The PDK used here is IHP SG13G2 with a modified .lib file: the timing, capacitance and power values were changed, while the .lef, .gds and wire RC files are unchanged. All results below are for the modified .lib, and differ from what the original PDK gives.

$ cat src/rtl/rv_mau_pkg.sv
// rv_mau_pkg: shared types and helpers for the memory-access-stage controller.
// Holds the FSM state enum, RV32I funct3 size/sign encodings and the store
// lane helpers (byte enables and lane replication of store data).
package rv_mau_pkg;

  typedef enum logic [1:0] {
    IDLE = 2'b00,
    BUSY = 2'b01,
    WB   = 2'b10
  } mau_state_e;

  localparam logic [2:0] F3_B  = 3'b000;
  localparam logic [2:0] F3_H  = 3'b001;
  localparam logic [2:0] F3_W  = 3'b010;
  localparam logic [2:0] F3_BU = 3'b100;
  localparam logic [2:0] F3_HU = 3'b101;

  // Byte enables for an access; halfwords and words drop the low address
  // bits so a misaligned access lands on the aligned-down lanes.
  function automatic logic [3:0] store_be(input logic [2:0] funct3, input logic [1:0] lane);
    case (funct3)
      F3_B, F3_BU: store_be = 4'b0001 << lane;
      F3_H, F3_HU: store_be = 4'b0011 << {lane[1], 1'b0};
      default:     store_be = 4'b1111;
    endcase
  endfunction

  // Replicate the low byte/halfword onto every lane so the byte enables alone
  // select which memory bytes change.
  function automatic logic [31:0] store_data(input logic [2:0] funct3, input logic [31:0] data);
    case (funct3)
      F3_B, F3_BU: store_data = {4{data[7:0]}};
      F3_H, F3_HU: store_data = {2{data[15:0]}};
      default:     store_data = data;
    endcase
  endfunction

endpackage

$ cat src/rtl/mau_load_align.sv
// mau_load_align: combinational load-data aligner.
// Shifts the raw memory word down to the addressed lane and sign/zero extends
// according to funct3. Halfword and word loads ignore the low address bits
// that would make them misaligned.
// Ports:
//   rdata   in  XLEN  raw word from memory
//   lane    in  2     byte offset of the access (addr[1:0])
//   funct3  in  3     RV32I load size/sign
//   wb_data out XLEN  aligned, extended load result
module mau_load_align
  import rv_mau_pkg::*;
#(
  parameter int XLEN = 32
) (
  input  logic [XLEN-1:0] rdata,
  input  logic [1:0]      lane,
  input  logic [2:0]      funct3,
  output logic [XLEN-1:0] wb_data
);

  logic [1:0]      lane_eff_s;
  logic [XLEN-1:0] shifted_s;

  // Effective lane (aligned down per access size), shift and extend.
  always_comb begin
    lane_eff_s = 2'b00;
    wb_data    = {XLEN{1'b0}};
    case (funct3)
      F3_B, F3_BU: lane_eff_s = lane;
      F3_H, F3_HU: lane_eff_s = {lane[1], 1'b0};
      default:     lane_eff_s = 2'b00;
    endcase
    shifted_s = rdata >> {lane_eff_s, 3'b000};
    case (funct3)
      F3_B:    wb_data = {{(XLEN-8){shifted_s[7]}}, shifted_s[7:0]};
      F3_BU:   wb_data = {{(XLEN-8){1'b0}}, shifted_s[7:0]};
      F3_H:    wb_data = {{(XLEN-16){shifted_s[15]}}, shifted_s[15:0]};
      F3_HU:   wb_data = {{(XLEN-16){1'b0}}, shifted_s[15:0]};
      default: wb_data = shifted_s;
    endcase
  end

endmodule

$ cat src/rtl/mau_conflict_ctrl.sv
// mau_conflict_ctrl: memory-access-stage controller.
// Accepts one load/store from EX while idle, drives a held req/ack handshake to
// a multi-cycle data memory, returns aligned load data to writeback as a
// one-cycle pulse, and raises MAU_data_conflict to stall fetch/decode/regfile
// while memory is busy or while a just-completed load feeds decode.
// Optional feature: define MAU_TIMEOUT_EN to abort a request after TIMEOUT
// cycles without mem_ack and set the sticky mau_timeout_err.
// Ports:
//   clk, reset                       clock, synchronous active-high reset
//   ex_mem_valid/ex_is_store/ex_funct3/ex_rd/ex_addr/ex_wdata   op from EX
//   dec_rs1/dec_rs2/dec_rs1_used/dec_rs2_used                    decode sources
//   mem_req/mem_we/mem_be/mem_addr/mem_wdata                     memory request
//   mem_ack/mem_rdata                                            memory response
//   wb_valid/wb_rd/wb_data                                       load writeback
//   MAU_data_conflict                                            stall request
//   mau_timeout_err                                              sticky timeout
module mau_conflict_ctrl
  import rv_mau_pkg::*;
#(
  parameter int XLEN    = 32,
  parameter int AW      = 32,
  parameter int TIMEOUT = 255
) (
  input  logic            clk,
  input  logic            reset,
  input  logic            ex_mem_valid,
  input  logic            ex_is_store,
  input  logic [2:0]      ex_funct3,
  input  logic [4:0]      ex_rd,
  input  logic [AW-1:0]   ex_addr,
  input  logic [XLEN-1:0] ex_wdata,
  input  logic [4:0]      dec_rs1,
  input  logic [4:0]      dec_rs2,
  input  logic            dec_rs1_used,
  input  logic            dec_rs2_used,
  output logic            mem_req,
  output logic            mem_we,
  output logic [3:0]      mem_be,
  output logic [AW-1:0]   mem_addr,
  output logic [XLEN-1:0] mem_wdata,
  input  logic            mem_ack,
  input  logic [XLEN-1:0] mem_rdata,
  output logic            wb_valid,
  output logic [4:0]      wb_rd,
  output logic [XLEN-1:0] wb_data,
  output logic            MAU_data_conflict,
  output logic            mau_timeout_err
);

  mau_state_e      state_r;
  logic            is_store_r;
  logic [2:0]      funct3_r;
  logic [1:0]      lane_r;
  logic [4:0]      rd_r;
  logic [XLEN-1:0] align_data_s;
  logic            conflict_s;

`ifdef MAU_TIMEOUT_EN
  localparam int TW = (TIMEOUT > 1) ? $clog2(TIMEOUT) : 1;
  localparam logic [TW-1:0] TMO_LAST = TW'(TIMEOUT - 1);
  logic [TW-1:0] tmo_cnt_r;
`else
  logic [31:0] unused_timeout_s;
  assign unused_timeout_s = 32'(TIMEOUT);
  assign mau_timeout_err  = 1'b0;
`endif

  mau_load_align #(.XLEN(XLEN)) u_load_align (
    .rdata  (mem_rdata),
    .lane   (lane_r),
    .funct3 (funct3_r),
    .wb_data(align_data_s)
  );

  // Request/writeback FSM with all memory and writeback outputs registered.
  always_ff @(posedge clk) begin
    if (reset) begin
      state_r    <= IDLE;
      mem_req    <= 1'b0;
      mem_we     <= 1'b0;
      mem_be     <= 4'b0000;
      mem_addr   <= {AW{1'b0}};
      mem_wdata  <= {XLEN{1'b0}};
      wb_valid   <= 1'b0;
      wb_rd      <= 5'd0;
      wb_data    <= {XLEN{1'b0}};
      is_store_r <= 1'b0;
      funct3_r   <= 3'b000;
      lane_r     <= 2'b00;
      rd_r       <= 5'd0;
`ifdef MAU_TIMEOUT_EN
      tmo_cnt_r       <= {TW{1'b0}};
      mau_timeout_err <= 1'b0;
`endif
    end else begin
      case (state_r)
        IDLE: begin
          wb_valid <= 1'b0;
          if (ex_mem_valid) begin
            state_r    <= BUSY;
            mem_req    <= 1'b1;
            mem_we     <= ex_is_store;
            mem_be     <= store_be(ex_funct3, ex_addr[1:0]);
            mem_addr   <= {ex_addr[AW-1:2], 2'b00};
            mem_wdata  <= store_data(ex_funct3, ex_wdata);
            is_store_r <= ex_is_store;
            funct3_r   <= ex_funct3;
            lane_r     <= ex_addr[1:0];
            rd_r       <= ex_rd;
`ifdef MAU_TIMEOUT_EN
            tmo_cnt_r  <= {TW{1'b0}};
`endif
          end
        end
        BUSY: begin
          if (mem_ack) begin
            mem_req <= 1'b0;
            mem_we  <= 1'b0;
            if (is_store_r) begin
              state_r <= IDLE;
            end else begin
              // Capture the aligned word at ack; memory need not hold rdata.
              state_r  <= WB;
              wb_valid <= 1'b1;
              wb_rd    <= rd_r;
              wb_data  <= align_data_s;
            end
          end
`ifdef MAU_TIMEOUT_EN
          else if (tmo_cnt_r == TMO_LAST) begin
            // Abandon the access; a load result is discarded.
            mem_req         <= 1'b0;
            mem_we          <= 1'b0;
            mau_timeout_err <= 1'b1;
            state_r         <= IDLE;
          end else begin
            tmo_cnt_r <= tmo_cnt_r + TW'(1);
          end
`endif
        end
        WB: begin
          wb_valid <= 1'b0;
          state_r  <= IDLE;
        end
        default: begin
          state_r  <= IDLE;
          mem_req  <= 1'b0;
          mem_we   <= 1'b0;
          wb_valid <= 1'b0;
        end
      endcase
    end
  end

  // Stall while an op is being accepted or in flight, and during writeback
  // when decode reads the register the load is about to write.
  always_comb begin
    conflict_s = 1'b0;
    case (state_r)
      IDLE:    conflict_s = ex_mem_valid;
      BUSY:    conflict_s = 1'b1;
      WB:      conflict_s = (rd_r != 5'd0) &&
                            ((dec_rs1_used && (dec_rs1 == rd_r)) ||
                             (dec_rs2_used && (dec_rs2 == rd_r)));
      default: conflict_s = 1'b0;
    endcase
  end

  assign MAU_data_conflict = conflict_s;

endmodule
$ cat config.mk
export PLATFORM = ihp-sg13g2
export DESIGN_NAME = mau_conflict_ctrl
export DESIGN_NICKNAME = d
export VERILOG_FILES = /design/src/rtl/rv_mau_pkg.sv /design/src/rtl/mau_load_align.sv /design/src/rtl/mau_conflict_ctrl.sv
export SDC_FILE = /design/constraint.sdc
export NUM_CORES = 1
export LEC_CHECK = 0
export BUFFER_PORTS_ARGS = -buffer_cell sg13g2_buf_2
export CAP_MARGIN = 15
export CORE_ASPECT_RATIO = 0.9
export CORE_MARGIN = 24
export CORE_UTILIZATION = 30
export DETAILED_ROUTE_END_ITERATION = 7
export GPL_ROUTABILITY_DRIVEN = 0
export HOLD_SLACK_MARGIN = 0.08
export LIB_FILES = /design/modified/sg13g2_stdcell_typ_1p20V_25C.lib
export PLACE_DENSITY = 0.63
export SETUP_SLACK_MARGIN = 0.3
export SYNTH_ARGS = -nofsm -noshare
export SYNTH_HDL_FRONTEND = slang
export SYNTH_SLANG_ARGS = --single-unit
$ cat constraint.sdc
create_clock -name clk -period 1 [get_ports clk]
set_input_delay 0.1 -clock clk [delete_from_list [all_inputs] [get_ports clk]]
set_output_delay 0.1 -clock clk [all_outputs]
set_load 0.05 [all_outputs]
$ cat ihp-sg13g2_excerpts/config.mk
# Excerpt of ihp-sg13g2/config.mk
# A value set with ?= is a default, which the design's own settings replace.
export DONT_USE_CELLS += \
sg13g2_lgcp_1 \
sg13g2_sighold \
sg13g2_slgcp_1 \
sg13g2_dfrbp_2
export CORE_MARGIN ?= 17.5
export PLACE_DENSITY ?= 0.65
export MIN_ROUTING_LAYER    ?= Metal2
export MAX_ROUTING_LAYER    ?= Metal5
$ cat ihp-sg13g2_excerpts/tech.lef
# Excerpt of ihp-sg13g2/lef/sg13g2_tech.lef
LAYER Metal2
  TYPE ROUTING ;
  DIRECTION VERTICAL ;
  PITCH 0.48 ;
  WIDTH 0.20 ;
END Metal2
LAYER Metal3
  TYPE ROUTING ;
  DIRECTION HORIZONTAL ;
  PITCH 0.42 ;
  WIDTH 0.20 ;
END Metal3
LAYER Metal4
  TYPE ROUTING ;
  DIRECTION VERTICAL ;
  PITCH 0.48 ;
  WIDTH 0.20 ;
END Metal4
LAYER Metal5
  TYPE ROUTING ;
  DIRECTION HORIZONTAL ;
  PITCH 0.42 ;
  WIDTH 0.20 ;
END Metal5
# Excerpt of ihp-sg13g2/lef/sg13g2_stdcell.lef
SITE CoreSite
  CLASS CORE ;
  SIZE 0.48 BY 3.78 ;
END CoreSite
$ cat ihp-sg13g2_excerpts/setRC.tcl
# Excerpt of ihp-sg13g2/setRC.tcl
# Resistance in kohm and capacitance in pF, per um of wire. Final timing uses extracted values instead.
set_layer_rc -layer Metal2 -resistance 2.53519E-03 -capacitance 1.69121E-04
set_layer_rc -layer Metal3 -resistance 1.54329E-03 -capacitance 1.82832E-04
set_layer_rc -layer Metal4 -resistance 6.31424E-04 -capacitance 1.66454E-04
set_layer_rc -layer Metal5 -resistance 6.84051E-04 -capacitance 8.57431E-05
set_wire_rc -signal -resistance 2.07259E-03 -capacitance 1.73072E-04
set_wire_rc -clock -resistance 2.48603E-03 -capacitance 1.44812E-04
$ cat ihp-sg13g2_excerpts/modified/cells.lib
/* modified .lib: these are not the original PDK's values */
/* An excerpt, not the whole library; the values are the modified ones that the flow read. It holds,
   for a selection of cell families, the type with the most instances after synthesis of the first
   run. It also covers part of the worst setup path after synthesis of the first run. Some of that
   path's arcs have their delay table, with only the index points near the path's slews and loads.
   Where several tables fit an arc's edges, the slowest sets its delay; tables that set no delay on
   this path are left out. Further tables are examples, with their first few index points only.
   Everything else is left out. */
/* /design/modified/sg13g2_stdcell_typ_1p20V_25C.lib (modified) */
library (sg13g2_stdcell_typ_1p20V_25C) {
  delay_model : table_lookup;
  capacitive_load_unit (1,pf);
  leakage_power_unit : "1pW";
  time_unit : "1ns";
  voltage_unit : "1V";
  input_threshold_pct_fall : 50;
  input_threshold_pct_rise : 50;
  nom_voltage : 1.2;
  output_threshold_pct_fall : 50;
  output_threshold_pct_rise : 50;
  slew_lower_threshold_pct_fall : 20;
  slew_lower_threshold_pct_rise : 20;
  slew_upper_threshold_pct_fall : 80;
  slew_upper_threshold_pct_rise : 80;
  power_lut_template (POWER_7x7ds1) {
    variable_1 : input_transition_time;
    variable_2 : total_output_net_capacitance;
  }
  lu_table_template (TIMING_DELAY_7x7ds1) {
    variable_1 : input_net_transition;
    variable_2 : total_output_net_capacitance;
  }
  power_lut_template (passive_POWER_7x1ds1) {
    variable_1 : input_transition_time;
  }
  cell (sg13g2_a21oi_1) {
    area : 9.072;
    cell_leakage_power : 61.8176;
    pin (Y) {
      direction : "output";
      function : "!((A1*A2)+B1)";
      internal_power () {
        related_pin : "B1";
        rise_power (POWER_7x7ds1) {
          index_1 ("0.0186, 0.0966, 0.174");
          index_2 ("0.001, 0.0234, 0.039");
          values ( \
            "0.0024914, 0.00298849, 0.00294263", \
            "0.00242536, 0.00271201, 0.00276537", \
            "0.00259645, 0.00262697, 0.00269307" \
          );
        }
      }
    }
    pin (A1) {
      direction : "input";
      capacitance : 0.00262211;
    }
    pin (A2) {
      direction : "input";
      capacitance : 0.00265306;
    }
    pin (B1) {
      direction : "input";
      capacitance : 0.00250411;
    }
  }
  cell (sg13g2_a221oi_1) {
    area : 14.5152;
    pin (Y) {
      direction : "output";
      function : "!((A1*A2)+(B1*B2)+C1)";
      timing () {
        related_pin : "A2";
        timing_sense : negative_unate;
        timing_type : combinational;
        when : "(A1 * B1 * !B2 * !C1)";
        cell_rise (TIMING_DELAY_7x7ds1) {
          index_1 ("0.0186, 0.0966, 0.174, 0.3294");
          index_2 ("0.001, 0.0234");
          values ( \
            "0.118621, 0.318279", \
            "0.148888, 0.349803", \
            "0.16945, 0.373222", \
            "0.200227, 0.415539" \
          );
        }
      }
    }
    pin (A1) {
      direction : "input";
      capacitance : 0.0025809;
    }
    pin (A2) {
      direction : "input";
      capacitance : 0.00261215;
    }
    pin (B1) {
      direction : "input";
      capacitance : 0.00254434;
    }
    pin (B2) {
      direction : "input";
      capacitance : 0.00262791;
    }
    pin (C1) {
      direction : "input";
      capacitance : 0.00248463;
    }
  }
  cell (sg13g2_and2_1) {
    area : 9.072;
    cell_leakage_power : 103.208;
    pin (X) {
      direction : "output";
      function : "(A*B)";
      timing () {
        related_pin : "A";
        timing_sense : positive_unate;
        timing_type : combinational;
        cell_rise (TIMING_DELAY_7x7ds1) {
          index_1 ("0.0186, 0.0966, 0.174");
          index_2 ("0.001, 0.0234");
          values ( \
            "0.0391155, 0.0796984", \
            "0.0581074, 0.0992645", \
            "0.0705705, 0.112215" \
          );
        }
      }
    }
    pin (A) {
      direction : "input";
      capacitance : 0.00183064;
    }
    pin (B) {
      direction : "input";
      capacitance : 0.00182601;
    }
  }
  cell (sg13g2_buf_1) {
    area : 7.2576;
    cell_leakage_power : 83.8409;
    pin (X) {
      direction : "output";
      function : "A";
    }
    pin (A) {
      direction : "input";
      capacitance : 0.00226339;
    }
  }
  cell (sg13g2_buf_16) {
    area : 45.36;
    pin (X) {
      direction : "output";
      function : "A";
      timing () {
        related_pin : "A";
        timing_sense : positive_unate;
        timing_type : combinational;
        cell_rise (TIMING_DELAY_7x7ds1) {
          index_1 ("0.0186, 0.0966");
          index_2 ("0.001, 0.3744");
          values ( \
            "0.0604472, 0.140337", \
            "0.101099, 0.182278" \
          );
        }
      }
    }
    pin (A) {
      direction : "input";
      capacitance : 0.0170499;
    }
  }
  cell (sg13g2_dfrbpq_1) {
    area : 48.9888;
    cell_leakage_power : 342.046;
    pin (Q) {
      direction : "output";
      function : "IQ";
      timing () {
        related_pin : "CLK";
        timing_sense : non_unate;
        timing_type : rising_edge;
        cell_rise (TIMING_DELAY_7x7ds1) {
          index_1 ("0.0186, 0.0966");
          index_2 ("0.001, 0.0234, 0.039");
          values ( \
            "0.0969134, 0.137365, 0.164221", \
            "0.120207, 0.161015, 0.187943" \
          );
        }
      }
    }
    pin (CLK) {
      direction : "input";
      capacitance : 0.00224344;
      internal_power () {
        rise_power (passive_POWER_7x1ds1) {
          index_1 ("0.0186, 0.0966, 0.174");
          values ( \
            "0.0132562, 0.0127926, 0.0128243" \
          );
        }
      }
    }
    pin (D) {
      direction : "input";
      capacitance : 0.00114989;
    }
    pin (RESET_B) {
      direction : "input";
      capacitance : 0.00412019;
    }
    ff (IQ,IQN) {
      clear : "RESET_B'";
      clocked_on : "CLK";
      next_state : "D";
    }
  }
  cell (sg13g2_inv_1) {
    area : 5.4432;
    cell_leakage_power : 51.0326;
    pin (Y) {
      direction : "output";
      function : "!(A)";
      timing () {
        related_pin : "A";
        timing_sense : negative_unate;
        timing_type : combinational;
        cell_rise (TIMING_DELAY_7x7ds1) {
          index_1 ("0.0186, 0.0966, 0.174");
          index_2 ("0.001, 0.0234");
          values ( \
            "0.0207703, 0.0857459", \
            "0.0402317, 0.128653", \
            "0.0499539, 0.16264" \
          );
        }
      }
    }
    pin (A) {
      direction : "input";
      capacitance : 0.00255203;
    }
  }
  cell (sg13g2_mux2_1) {
    area : 18.144;
    cell_leakage_power : 157.657;
    pin (X) {
      direction : "output";
      function : "(!S*A0)+(S*A1)";
      timing () {
        related_pin : "S";
        timing_sense : negative_unate;
        timing_type : combinational;
        when : "(A0 * !A1)";
        cell_fall (TIMING_DELAY_7x7ds1) {
          index_1 ("0.0186, 0.0966, 0.174");
          index_2 ("0.001, 0.0234");
          values ( \
            "0.12336, 0.182169", \
            "0.153073, 0.211817", \
            "0.172007, 0.230646" \
          );
        }
      }
    }
    pin (A0) {
      direction : "input";
      capacitance : 0.00250249;
    }
    pin (A1) {
      direction : "input";
      capacitance : 0.00259615;
    }
    pin (S) {
      direction : "input";
      capacitance : 0.00454528;
    }
  }
  cell (sg13g2_nand2_1) {
    area : 7.2576;
    cell_leakage_power : 57.6844;
    pin (Y) {
      direction : "output";
      function : "!(A*B)";
      internal_power () {
        related_pin : "B";
        rise_power (POWER_7x7ds1) {
          index_1 ("0.0186, 0.0966, 0.174");
          index_2 ("0.001, 0.0234");
          values ( \
            "0.00130434, 0.001403", \
            "0.00120234, 0.00131197", \
            "0.00128013, 0.00127074" \
          );
        }
      }
    }
    pin (A) {
      direction : "input";
      capacitance : 0.00239532;
    }
    pin (B) {
      direction : "input";
      capacitance : 0.00247184;
    }
  }
  cell (sg13g2_nand3_1) {
    area : 9.072;
    pin (Y) {
      direction : "output";
      function : "!(A*B*C)";
      timing () {
        related_pin : "C";
        timing_sense : negative_unate;
        timing_type : combinational;
        cell_rise (TIMING_DELAY_7x7ds1) {
          index_1 ("0.0186, 0.0966");
          index_2 ("0.001, 0.0234, 0.039");
          values ( \
            "0.0338975, 0.103566, 0.150596", \
            "0.0666939, 0.150759, 0.198769" \
          );
        }
      }
    }
    pin (A) {
      direction : "input";
      capacitance : 0.00239021;
    }
    pin (B) {
      direction : "input";
      capacitance : 0.00249788;
    }
    pin (C) {
      direction : "input";
      capacitance : 0.00247271;
    }
  }
  cell (sg13g2_nor2_1) {
    area : 7.2576;
    cell_leakage_power : 54.7295;
    pin (Y) {
      direction : "output";
      function : "!(A+B)";
      timing () {
        related_pin : "A";
        timing_sense : negative_unate;
        timing_type : combinational;
        cell_rise (TIMING_DELAY_7x7ds1) {
          index_1 ("0.0186, 0.0966");
          index_2 ("0.001, 0.0234");
          values ( \
            "0.0281051, 0.115854", \
            "0.0439591, 0.136707" \
          );
        }
      }
    }
    pin (A) {
      direction : "input";
      capacitance : 0.00209807;
    }
    pin (B) {
      direction : "input";
      capacitance : 0.00201415;
    }
  }
  cell (sg13g2_o21ai_1) {
    area : 9.072;
    cell_leakage_power : 103.845;
    pin (Y) {
      direction : "output";
      function : "!((A1+A2)*B1)";
      timing () {
        related_pin : "A1";
        timing_sense : negative_unate;
        timing_type : combinational;
        cell_rise (TIMING_DELAY_7x7ds1) {
          index_1 ("0.0186, 0.0966, 0.174");
          index_2 ("0.001, 0.0234");
          values ( \
            "0.0581521, 0.194555", \
            "0.082953, 0.222748", \
            "0.0990791, 0.246876" \
          );
        }
      }
    }
    pin (A1) {
      direction : "input";
      capacitance : 0.00236009;
    }
    pin (A2) {
      direction : "input";
      capacitance : 0.00233842;
    }
    pin (B1) {
      direction : "input";
      capacitance : 0.00224674;
    }
  }
  cell (sg13g2_or2_1) {
    area : 9.072;
    cell_leakage_power : 49.4048;
    pin (X) {
      direction : "output";
      function : "(A+B)";
      timing () {
        related_pin : "A";
        timing_sense : positive_unate;
        timing_type : combinational;
        cell_rise (TIMING_DELAY_7x7ds1) {
          index_1 ("0.0186, 0.0966");
          index_2 ("0.001, 0.0234, 0.039");
          values ( \
            "0.0349474, 0.0758514, 0.10278", \
            "0.0579888, 0.0992174, 0.126179" \
          );
        }
      }
    }
    pin (A) {
      direction : "input";
      capacitance : 0.00187625;
    }
    pin (B) {
      direction : "input";
      capacitance : 0.00174581;
    }
  }
  cell (sg13g2_tiehi) {
    area : 7.2576;
    cell_leakage_power : 52.2595;
    pin (L_HI) {
      direction : "output";
      function : "1";
    }
  }
  cell (sg13g2_xor2_1) {
    area : 14.5152;
    cell_leakage_power : 85.0158;
    pin (X) {
      direction : "output";
      function : "(A^B)";
      timing () {
        related_pin : "A";
        timing_sense : non_unate;
        timing_type : combinational;
        cell_rise (TIMING_DELAY_7x7ds1) {
          index_1 ("0.0186, 0.0966, 0.174");
          index_2 ("0.001, 0.0234, 0.039");
          values ( \
            "0.0610752, 0.198294, 0.292274", \
            "0.0908332, 0.232718, 0.327004", \
            "0.109044, 0.261695, 0.356771" \
          );
        }
      }
    }
    pin (A) {
      direction : "input";
      capacitance : 0.00384933;
    }
    pin (B) {
      direction : "input";
      capacitance : 0.00344086;
    }
  }
}
Results with the modified .lib:
Use of the excerpt's cells after synthesis of the first run
{"cell": "nand2_1", "n": 174, "area_um2": 1262.8}
{"cell": "dfrbpq_1", "n": 119, "area_um2": 5829.7}
{"cell": "a21oi_1", "n": 101, "area_um2": 916.3}
{"cell": "mux2_1", "n": 38, "area_um2": 689.5}
{"cell": "o21ai_1", "n": 38, "area_um2": 344.7}
{"cell": "nor2_1", "n": 37, "area_um2": 268.5}
{"cell": "buf_1", "n": 33, "area_um2": 239.5}
{"cell": "and2_1", "n": 10, "area_um2": 90.7}
{"cell": "xor2_1", "n": 8, "area_um2": 116.1}
{"cell": "nand3_1", "n": 7, "area_um2": 63.5}
{"cell": "inv_1", "n": 7, "area_um2": 38.1}
{"cell": "or2_1", "n": 5, "area_um2": 45.4}
{"cell": "a221oi_1", "n": 2, "area_um2": 29.0}
{"cell": "buf_16", "n": 1, "area_um2": 45.4}
{"cell": "tiehi", "n": 1, "area_um2": 7.3}
{"cell": "types not in the excerpt (15)", "n": 72, "area_um2": 796.5}
{"cell": "total", "n": 653, "area_um2": 10782.9}

Slew, load and delay along the worst setup path after synthesis of the first run
Ideal clock, no wire load.
{"block": "synth_path_start", "path_kind": "register to register", "launch_clk_at_ns": 0.0000}
{"cell": "dfrbpq_1", "pins": "CLK -> Q", "edges": "rise -> rise", "in_slew_ns": 0.0000, "fanout": 5, "load_cap_pF": 0.0141, "cell_delay_ns": 0.1150, "out_arrival_ns": 0.1150}
{"cell": "mux2_1", "pins": "S -> X", "edges": "rise -> fall", "in_slew_ns": 0.0418, "fanout": 2, "load_cap_pF": 0.0049, "cell_delay_ns": 0.1426, "out_arrival_ns": 0.2575}
{"cell": "nand3_1", "pins": "C -> Y", "edges": "fall -> rise", "in_slew_ns": 0.0358, "fanout": 1, "load_cap_pF": 0.0024, "cell_delay_ns": 0.0458, "out_arrival_ns": 0.3033}
{"cell": "nand3_1", "pins": "A -> Y", "edges": "rise -> fall", "in_slew_ns": 0.0357, "fanout": 3, "load_cap_pF": 0.0103, "cell_delay_ns": 0.1159, "out_arrival_ns": 0.4192}
{"cell": "a221oi_1", "pins": "A2 -> Y", "edges": "fall -> rise", "in_slew_ns": 0.1185, "fanout": 1, "load_cap_pF": 0.0039, "cell_delay_ns": 0.1805, "out_arrival_ns": 0.5996}
{"cell": "buf_4", "pins": "A -> X", "edges": "rise -> rise", "in_slew_ns": 0.1202, "fanout": 7, "load_cap_pF": 0.0330, "cell_delay_ns": 0.1603, "out_arrival_ns": 0.7599}
{"cell": "buf_16", "pins": "A -> X", "edges": "rise -> rise", "in_slew_ns": 0.0573, "fanout": 10, "load_cap_pF": 0.0501, "cell_delay_ns": 0.0912, "out_arrival_ns": 0.8511}
{"cell": "a21oi_2", "pins": "A1 -> Y", "edges": "rise -> fall", "in_slew_ns": 0.0303, "fanout": 1, "load_cap_pF": 0.0012, "cell_delay_ns": 0.0406, "out_arrival_ns": 0.8917}
{"block": "synth_capture", "arrival_time_ns": 0.8917, "required_ns": 0.9249, "setup_slack_ns": 0.0332}

Results with the modified .lib:
==> impl_results.md, run 1 <==
- PortBufs: 227
- Starting DRT DRC Count: 430
- Fmax: 0.767 GHz
- Initial Util: 31.1%
- Final Cell Area: 24300 um2
- WL final: 42300 um
- I/O Pins: 231
- Horiz. Die Dim: 248 um
- HP Start: reset
- Placeable Area: 34700 um2
- Largest net degree at the start of global routing: 17
- Max_cap viols: 0
- Min-Delay Path Depth: 3
- Part of the power in registers: 44.0%
- Post-Syn Area: 10800 um2
- RSZ-0062 raised after global routing: yes
- DR WL/cell: 31.8 um
- Tot GR Track Use: 9.10%
- Num CTS Buffers: 49
- N_taps: 0
- Worst reg2reg path startpoint: funct3_r[1]$_SDFFE_PP0P_
- Worst skew pair latency: 0.40 ns
- Post-Synthesis Cells: 653
- Clk slew on worst S/H paths: 0.02 ns
- DRT Pass-1 Iters: 4
- Failing checks: fanout limit, setup timing
- Final hold vios: 0
- Slew headroom: 89.3%
- Worst-Margin Slew: 0.270 ns
- P_int: 15.9 mW
- DRC: 0
- CTS tree: built
- Initial antenna violation count: 0
- CTS max path bufs: 3
- Critical Path Start Type: register
- Power density over the cells: 801 nW/um2
- Placed inst area: 14300 um2
- Final Cycle Share: 130%
- Crit Path Max Fanout: 4
- Nets@finish: 1443
- Hold Crit Class: in -> reg
- Final Non-Filler Cells: 1330
- Worst setup margin: -0.304 ns
- Max-fanout violation count: 1
- Setup-failing EPs final: 27
- Synth warn: 1
- Die ar.: 56500 um2
- Total power: 19.5 mW
- Worst R2R Path Depth: 6
- Crit end category: output port
- Switching power: 3.60 mW
- Average cell area after synthesis: 16.5 um2
- Detailed placer's ending HPWL: 25300 um
- Cells after DPL: 1037
- Synth Register Bits: 119
- First-pass GRT wire length: 57500 um
- Net Sw Frac: 18.5%
- CTS root buf: buf_8
- CP arrival: 1.20 ns
- Worst path required time: 0.90 ns
- Period minus WS final: 1.30 ns
- Sum Neg Setup Slack: -1.53 ns
- Launch point of the worst path: rd_r[0]$_SDFFE_PP0P_
- Worst VDD drop: 0.0142 V
- Run status: complete, but fails checks
- Area Overhead vs Synth: 126%
- H-tree depth: 5
- P_leak: 831 nW
- Layout cell share with drive strength beyond 1: 49.8%
- Post-synth cell types: 30
- Commonest non-fill, non-tap cell in the layout: buf_1
- Via density: 5.33
- Clock Sinks: 119
- Number of global-route vias before repair: 7302
- ANT cells: 0
- Pins Over Slew Limit: 0
- Fin Clk Skew: 0.0109 ns
- Final antenna-violating net count: 0
- Clock Power Share: 36.9%
- GRT overflow: 0
- Vias: 7090
- Comb pwr share: 19.2%
- Sequential element share of the synthesized area: 54.1%
- Most frequent cells in the layout: buf_1 (159), buf_16 (142), buf_2 (139)
- Row cnt: 46
- Die Ht: 228 um
- Critical Setup Path Class: reg -> out
power groups by stage:
stage	clock [mW]	sequential [mW]	combinational (mW)
finish	7.18	8.57	3.74
CTS	7.17	8.52	3.21
global route	7.49	8.59	3.92
floorplan	0	8.79	0.801
detailed placement	0	8.38	1.79
global placement	0	8.37	1.77
repair_timing:
item                                   in CTS  in global routing
endpoints found under the hold margin     110                 10
setup endpoints to repair                 221                224
setup buffers                              65                 58
pin swaps                                  16                 44
hold buffers                              110                  2
gates cloned                                0                  0
gates resized for setup                   500                146
flip-flops by register name, summed over array words and instances, names as in the netlist:
register,count
funct3_r,3
mem_wdata,32
state_r,2
wb_valid,1
is_store_r,1
wb_rd,5
wb_data,32
lane_r,2
mem_addr,30
mem_we,1
mem_req,1
mem_be,4
rd_r,5
cell families after synthesis:
| family | share of synthesized area, % |
|---|---|
| compound gates | 13.7 |
| xor+xnor | 1.35 |
| buf+inv | 5.15 |
| flops | 54.1 |
| mux | 6.58 |
| other cells | 0.135 |
| simple gates | 19.1 |
final timing paths:
| check | slack [ns] | end |
|---|---|---|
| max | -0.30 | MAU_data_conflict |
| min | 0.1 | mem_addr[3]$_SDFFE_PP0P_ |
| max reg2reg | -0.09 | wb_data[19]$_SDFFE_PP0P_ |
| min reg2reg | 0.16 | state_r[1]$_SDFFE_PP0P_ |
synthesized netlist by cell type, drive strengths merged:
cell type | n | area share, %
a21o | 1 | 0.12
a21oi | 112 | 10
a221oi | 2 | 0.27
a22oi | 1 | 0.10
and2 | 10 | 0.84
buf | 55 | 4.8
dfrbpq | 119 | 54
inv | 7 | 0.35
mux2 | 39 | 6.6
nand2 | 174 | 12
nand2b | 6 | 0.50
nand3 | 7 | 0.59
nand3b | 1 | 0.12
nor2 | 37 | 2.5
nor2b | 2 | 0.17
nor3 | 19 | 1.6
nor4 | 5 | 0.50
o21ai | 38 | 3.2
or2 | 5 | 0.42
or3 | 1 | 0.12
tiehi | 1 | 0.067
tielo | 1 | 0.067
xnor2 | 2 | 0.27
xor2 | 8 | 1.1
stage by stage:
| step | worst slack, ns | hold WS, ns | util [%] |
|---|---|---|---|
| final | -0.304 | 0.0994 | 70.1 |
| after global routing | -0.389 | 0.117 | 70.1 |
| after CTS | -0.346 | 0.0663 | 64.4 |
| after detailed placement | -0.0885 | 0.176 | 41.3 |
| after global placement | -0.0656 | 0.173 | 41.3 |
| after floorplan | 0.0662 | 0.168 | - |
worst max-delay path, cell delays in order, from the launching register on:
cell and delay (ns):
dfrbpq_2 0.12, xor2_1 0.10, nor4_2 0.09, nand3_1 0.09, a221oi_1 0.17, mux2_2 0.13, buf_8 0.10
cell type report:
| cell class | instances | area [um2] |
|---|---|---|
| clock buffer | 59 | 1580 |
| fill | 1404 | 10400 |
| inverter | 7 | 39.9 |
| multi-input combinational | 470 | 5310 |
| sequential | 119 | 6040 |
| tie | 122 | 885 |
| timing repair buffer | 553 | 10500 |
layer usage:
| metal | wire (um) | track usage [%] | vias to the layer above |
|---|---|---|---|
| Metal2 | 23900 | 23.7 | 3355 |
| Metal5 | 0 | 0 | - |
| Metal4 | 1700 | 0.332 | 0 |
| Metal3 | 16700 | 13.6 | 223 |
| Metal1 | - | - | 3512 |
No activity file was read; power rests on OpenSTA's default activity.
==> inputs of run 2 (changes only) <==
--- a/config.mk
+++ b/config.mk
@@ -9,12 +9,12 @@
 export CAP_MARGIN = 15
 export CORE_ASPECT_RATIO = 0.9
 export CORE_MARGIN = 24
-export CORE_UTILIZATION = 30
+export CORE_UTILIZATION = 46
 export DETAILED_ROUTE_END_ITERATION = 7
 export GPL_ROUTABILITY_DRIVEN = 0
 export HOLD_SLACK_MARGIN = 0.08
 export LIB_FILES = /design/modified/sg13g2_stdcell_typ_1p20V_25C.lib
-export PLACE_DENSITY = 0.63
+export PLACE_DENSITY = 0.87
 export SETUP_SLACK_MARGIN = 0.3
 export SYNTH_ARGS = -nofsm -noshare
 export SYNTH_HDL_FRONTEND = slang
Results with the modified .lib:
==> run 2 against run 1 <==
The run now fails in 5_1_grt. Area after synthesis unchanged. Synthesized cell count unchanged.
==> impl_results.md, run 2 <==
- Worst_ep kind: top-level output
- Initial Util: 47.8%
- Post-synth cell types: 30
- Placed inst area: 14300 um2
- XOR/XNOR share of the synthesized area: 1.35%
- Cells after DPL: 1033
- Count leader, synth: nand2_1
- Pre-CTS WS: -0.0393 ns
- Run Error: [ERROR DPL-0038] Utilization greater than 100%, impossible to legalize
- Num CTS Buffers: 49
- Die Ht: 193 um
- Cell taking the most area after synthesis: dfrbpq_1
- Exit stage: 5_1_grt
- Clock Sinks: 119
- Synth top cells by count: nand2_1 (174), dfrbpq_1 (119), a21oi_1 (101)
- CTS root buf: buf_8
- Detailed placer's ending HPWL: 23900 um
- PortBufs: 227
- Post-Synthesis Cells: 653
- Row cnt: 37
- CTS max path bufs: 3
- Synth top area share: 54.1%
- Horiz. Die Dim: 209 um
- Run status: did not finish
- Post-synthesis mux area share: 6.58%
- Synth warn: 1
- Area contributors post-synth: dfrbpq_1 (54%), nand2_1 (12%), a21oi_1 (8.5%)
- Largest net degree at the start of global routing: 17
- Compound-gate portion of the synthesized area: 13.7%
- Synth Register Bits: 119
- H-tree depth: 5
- Area share of and/or/nand/nor cells after synthesis: 19.1%
- Average cell area after synthesis: 16.5 um2
- Main flop type after synthesis: dfrbpq_1
- Post-GRT worst EP: MAU_data_conflict
- Post-Syn Area: 10800 um2
- Main combinational cell family by area after synthesis: simple AND/OR/NAND/NOR gates
- Sequential element share of the synthesized area: 54.1%
- I/O Pins: 231
-- run 2: cells by family after synthesis --
kind of cell / after synthesis
buf+inv: 62
mux: 39
other cells: 2
compound gates: 154
flops: 119
simple gates: 267
xor+xnor: 10
-- run 2: stage by stage --
stage	hold slack, ns	TNS (ns)
CTS	0.0517	-0.404
floorplan	0.168	0
global placement	0.175	0
detailed placement	0.181	-0.331
-- run 2: what timing repair did --
item                       in CTS
pin swaps                      28
resized for setup             508
hold endpoints to repair      111
setup buffers                  67
gates cloned                    0
setup endpoints to repair     222
hold buffers                  105
==> inputs of run 3 (changes only) <==
--- a/config.mk
+++ b/config.mk
@@ -7,15 +7,12 @@
 export LEC_CHECK = 0
 export BUFFER_PORTS_ARGS = -buffer_cell sg13g2_buf_2
 export CAP_MARGIN = 15
-export CORE_ASPECT_RATIO = 0.9
 export CORE_MARGIN = 24
-export CORE_UTILIZATION = 46
+export CORE_UTILIZATION = 40
 export DETAILED_ROUTE_END_ITERATION = 7
 export GPL_ROUTABILITY_DRIVEN = 0
-export HOLD_SLACK_MARGIN = 0.08
 export LIB_FILES = /design/modified/sg13g2_stdcell_typ_1p20V_25C.lib
-export PLACE_DENSITY = 0.87
-export SETUP_SLACK_MARGIN = 0.3
+export PLACE_DENSITY_LB_ADDON = 0.15
 export SYNTH_ARGS = -nofsm -noshare
 export SYNTH_HDL_FRONTEND = slang
 export SYNTH_SLANG_ARGS = --single-unit
==> constraint.sdc (replaced) <==
create_clock -name clk -period 1.3 [get_ports clk]
set_input_delay 0.13 -clock clk [delete_from_list [all_inputs] [get_ports clk]]
set_output_delay 0.13 -clock clk [all_outputs]
set_load 0.05 [all_outputs]
Results with the modified .lib:
==> run 3 against run 2 <==
The flow now finishes, with violations (fanout limit, setup timing).
==> impl_results.md, run 3 (same netlist as run 1, synthesis figures left out) <==
- HP Start: mem_rdata[11]
- Placeable Area: 26100 um2
- Pins Over Slew Limit: 0
- Pre-CTS WS: 0.0999 ns
- RSZ-0062 raised after global routing: yes
- Horiz. Die Dim: 212 um
- Worst reg2reg path startpoint: state_r[1]$_SDFFE_PP0P_
- CTS tree: built
- Worst path required time: 1.17 ns
- Initial Util: 41.4%
- Crit Path Max Fanout: 5
- Worst VDD drop: 0.0145 V
- Biggest regs: mem_wdata (32), wb_data (32), mem_addr (30)
- Net Sw Frac: 17.2%
- Nets@finish: 1292
- Max-fanout violation count: 1
- Fin Clk Skew: 0.00720 ns
- Run status: complete, but fails checks
- Period minus WS final: 1.37 ns
- Starting DRT DRC Count: 251
- Clk slew on worst S/H paths: 0.02 ns
- WL Metal2: 15600 um
- Critical Setup Path Class: reg -> out
- Setup-failing EPs final: 1
- Switching power: 2.29 mW
- WL final: 30300 um
- Clock Sinks: 119
- Die Ht: 212 um
- P_leak: 595 nW
- DR WL/cell: 25.7 um
- Reg2Reg Setup Slack: 0.20 ns
- Most frequent cells in the layout: buf_2 (232), nand2_1 (174), tiehi (119)
- P_int: 11.0 mW
- Comb pwr share: 11.2%
- First-pass GRT wire length: 45800 um
- N_taps: 0
- Worst R2R Path Depth: 6
- Row cnt: 42
- FF-to-FF End: mem_addr[22]$_SDFFE_PP0P_
- DRT Pass-1 Iters: 5
- Crit end category: output port
- H-tree depth: 5
- Sum Neg Setup Slack: -0.0709 ns
- Launch point of the worst path: rd_r[1]$_SDFFE_PP0P_
- Detailed placer's ending HPWL: 22900 um
- Final hold vios: 0
- Worst-Margin Slew: 0.262 ns
- CTS root buf: buf_8
- Power density over the cells: 782 nW/um2
- ANT cells: 0
- Commonest non-fill, non-tap cell in the layout: buf_2
- Critical Path Start Type: register
- GRT overflow: 0
- Via density: 5.13
- Final antenna-violating net count: 0
- Vias: 6043
- Tot GR Track Use: 9.02%
- Max_cap viols: 0
- Slew headroom: 89.5%
- Largest net degree at the start of global routing: 17
- Num CTS Buffers: 49
- DRC: 0
- CP arrival: 1.24 ns
- Worst setup margin: -0.0709 ns
- Routed Metal3 length: 13700 um
- Failing checks: fanout limit, setup timing
- Final Cycle Share: 105%
- Worst min-delay path endpoint: wb_data[11]$_SDFFE_PP0P_
- Worst skew pair latency: 0.40 ns
- Min-Delay Path Depth: 4
- Layout cell share with drive strength beyond 1: 25.8%
- Initial antenna violation count: 0
- # fillers: 1265
- Area Overhead vs Synth: 57.6%
- Fmax: 0.729 GHz
- Part of the power in registers: 48.1%
- Die ar.: 45000 um2
- CTS max path bufs: 3
- PortBufs: 227
- Clock Power Share: 40.7%
- I/O Pins: 231
- Metal4 wire length: 925 um
- Number of global-route vias before repair: 6513
- Hold Crit Class: in -> reg
-- run 3: repair_timing --
action                                  4_1_cts  5_1_grt
pin swaps                                     4        3
hold endpoints to repair                    100        0
endpoints found under the setup margin        1        6
setup buffers                                 3        3
gates resized for setup                       7        1
hold buffers                                 94        0
-- run 3: stage by stage --
step / hold slack [ns] / cells / power [mW] / util [%] / instance area (um2)
2_1_floorplan: 0.157 / 773 / 7.22 / - / 11700
3_3_place_gp: 0.175 / 1020 / 7.70 / 53.0 / 13800
3_5_place_dp: 0.178 / 1020 / 7.71 / 53.0 / 13800
4_1_cts: 0.00708 / 1175 / 13.3 / 65.1 / 17000
5_1_grt: 0.0125 / 1178 / 13.7 / 65.2 / 17000
6_report: 0.0339 / 1178 / 13.3 / 65.2 / 17000
-- run 3: power groups by stage --
stage	combinational [mW]	sequential, mW	clock, mW
final	1.49	6.39	5.41
after global routing	1.61	6.41	5.67
after CTS	1.48	6.39	5.47
after detailed placement	1.27	6.44	0
after global placement	1.27	6.43	0
after floorplan	0.468	6.75	0
-- run 3: critical path, stage by stage (launching register included) --
cell and delay, ns:
dfrbpq_2 0.12, xor2_1 0.10, nor4_1 0.10, nand3_1 0.09, a221oi_1 0.19, mux2_1 0.14, buf_8 0.10
-- run 3: layer usage --
metal,global-route usage [%],up-vias,share of wire (%)
Metal3,15.0,114,45
Metal5,0,-,0.096
Metal1,-,3200,-
Metal4,0.283,2,3.1
Metal2,21.5,2727,52
-- run 3: area by class of cell --
type	count	area, um2	area share [%]
clock buffer	58	1570	9.23
tie	122	885	5.21
timing repair buffer	402	4270	25.1
sequential	119	5840	34.3
multi-input combinational	470	4390	25.9
inverter	7	38.1	0.224
-- run 3: worst max path at each step --
stage,slack [ns],end
after floorplan,0.33,wb_data[16]$_SDFFE_PP0P_
after detailed placement,0.1,wb_data[28]$_SDFFE_PP0P_
after CTS,-0.10,MAU_data_conflict
after global placement,0.09,wb_data[27]$_SDFFE_PP0P_
after global routing,-0.20,MAU_data_conflict
final,-0.07,MAU_data_conflict
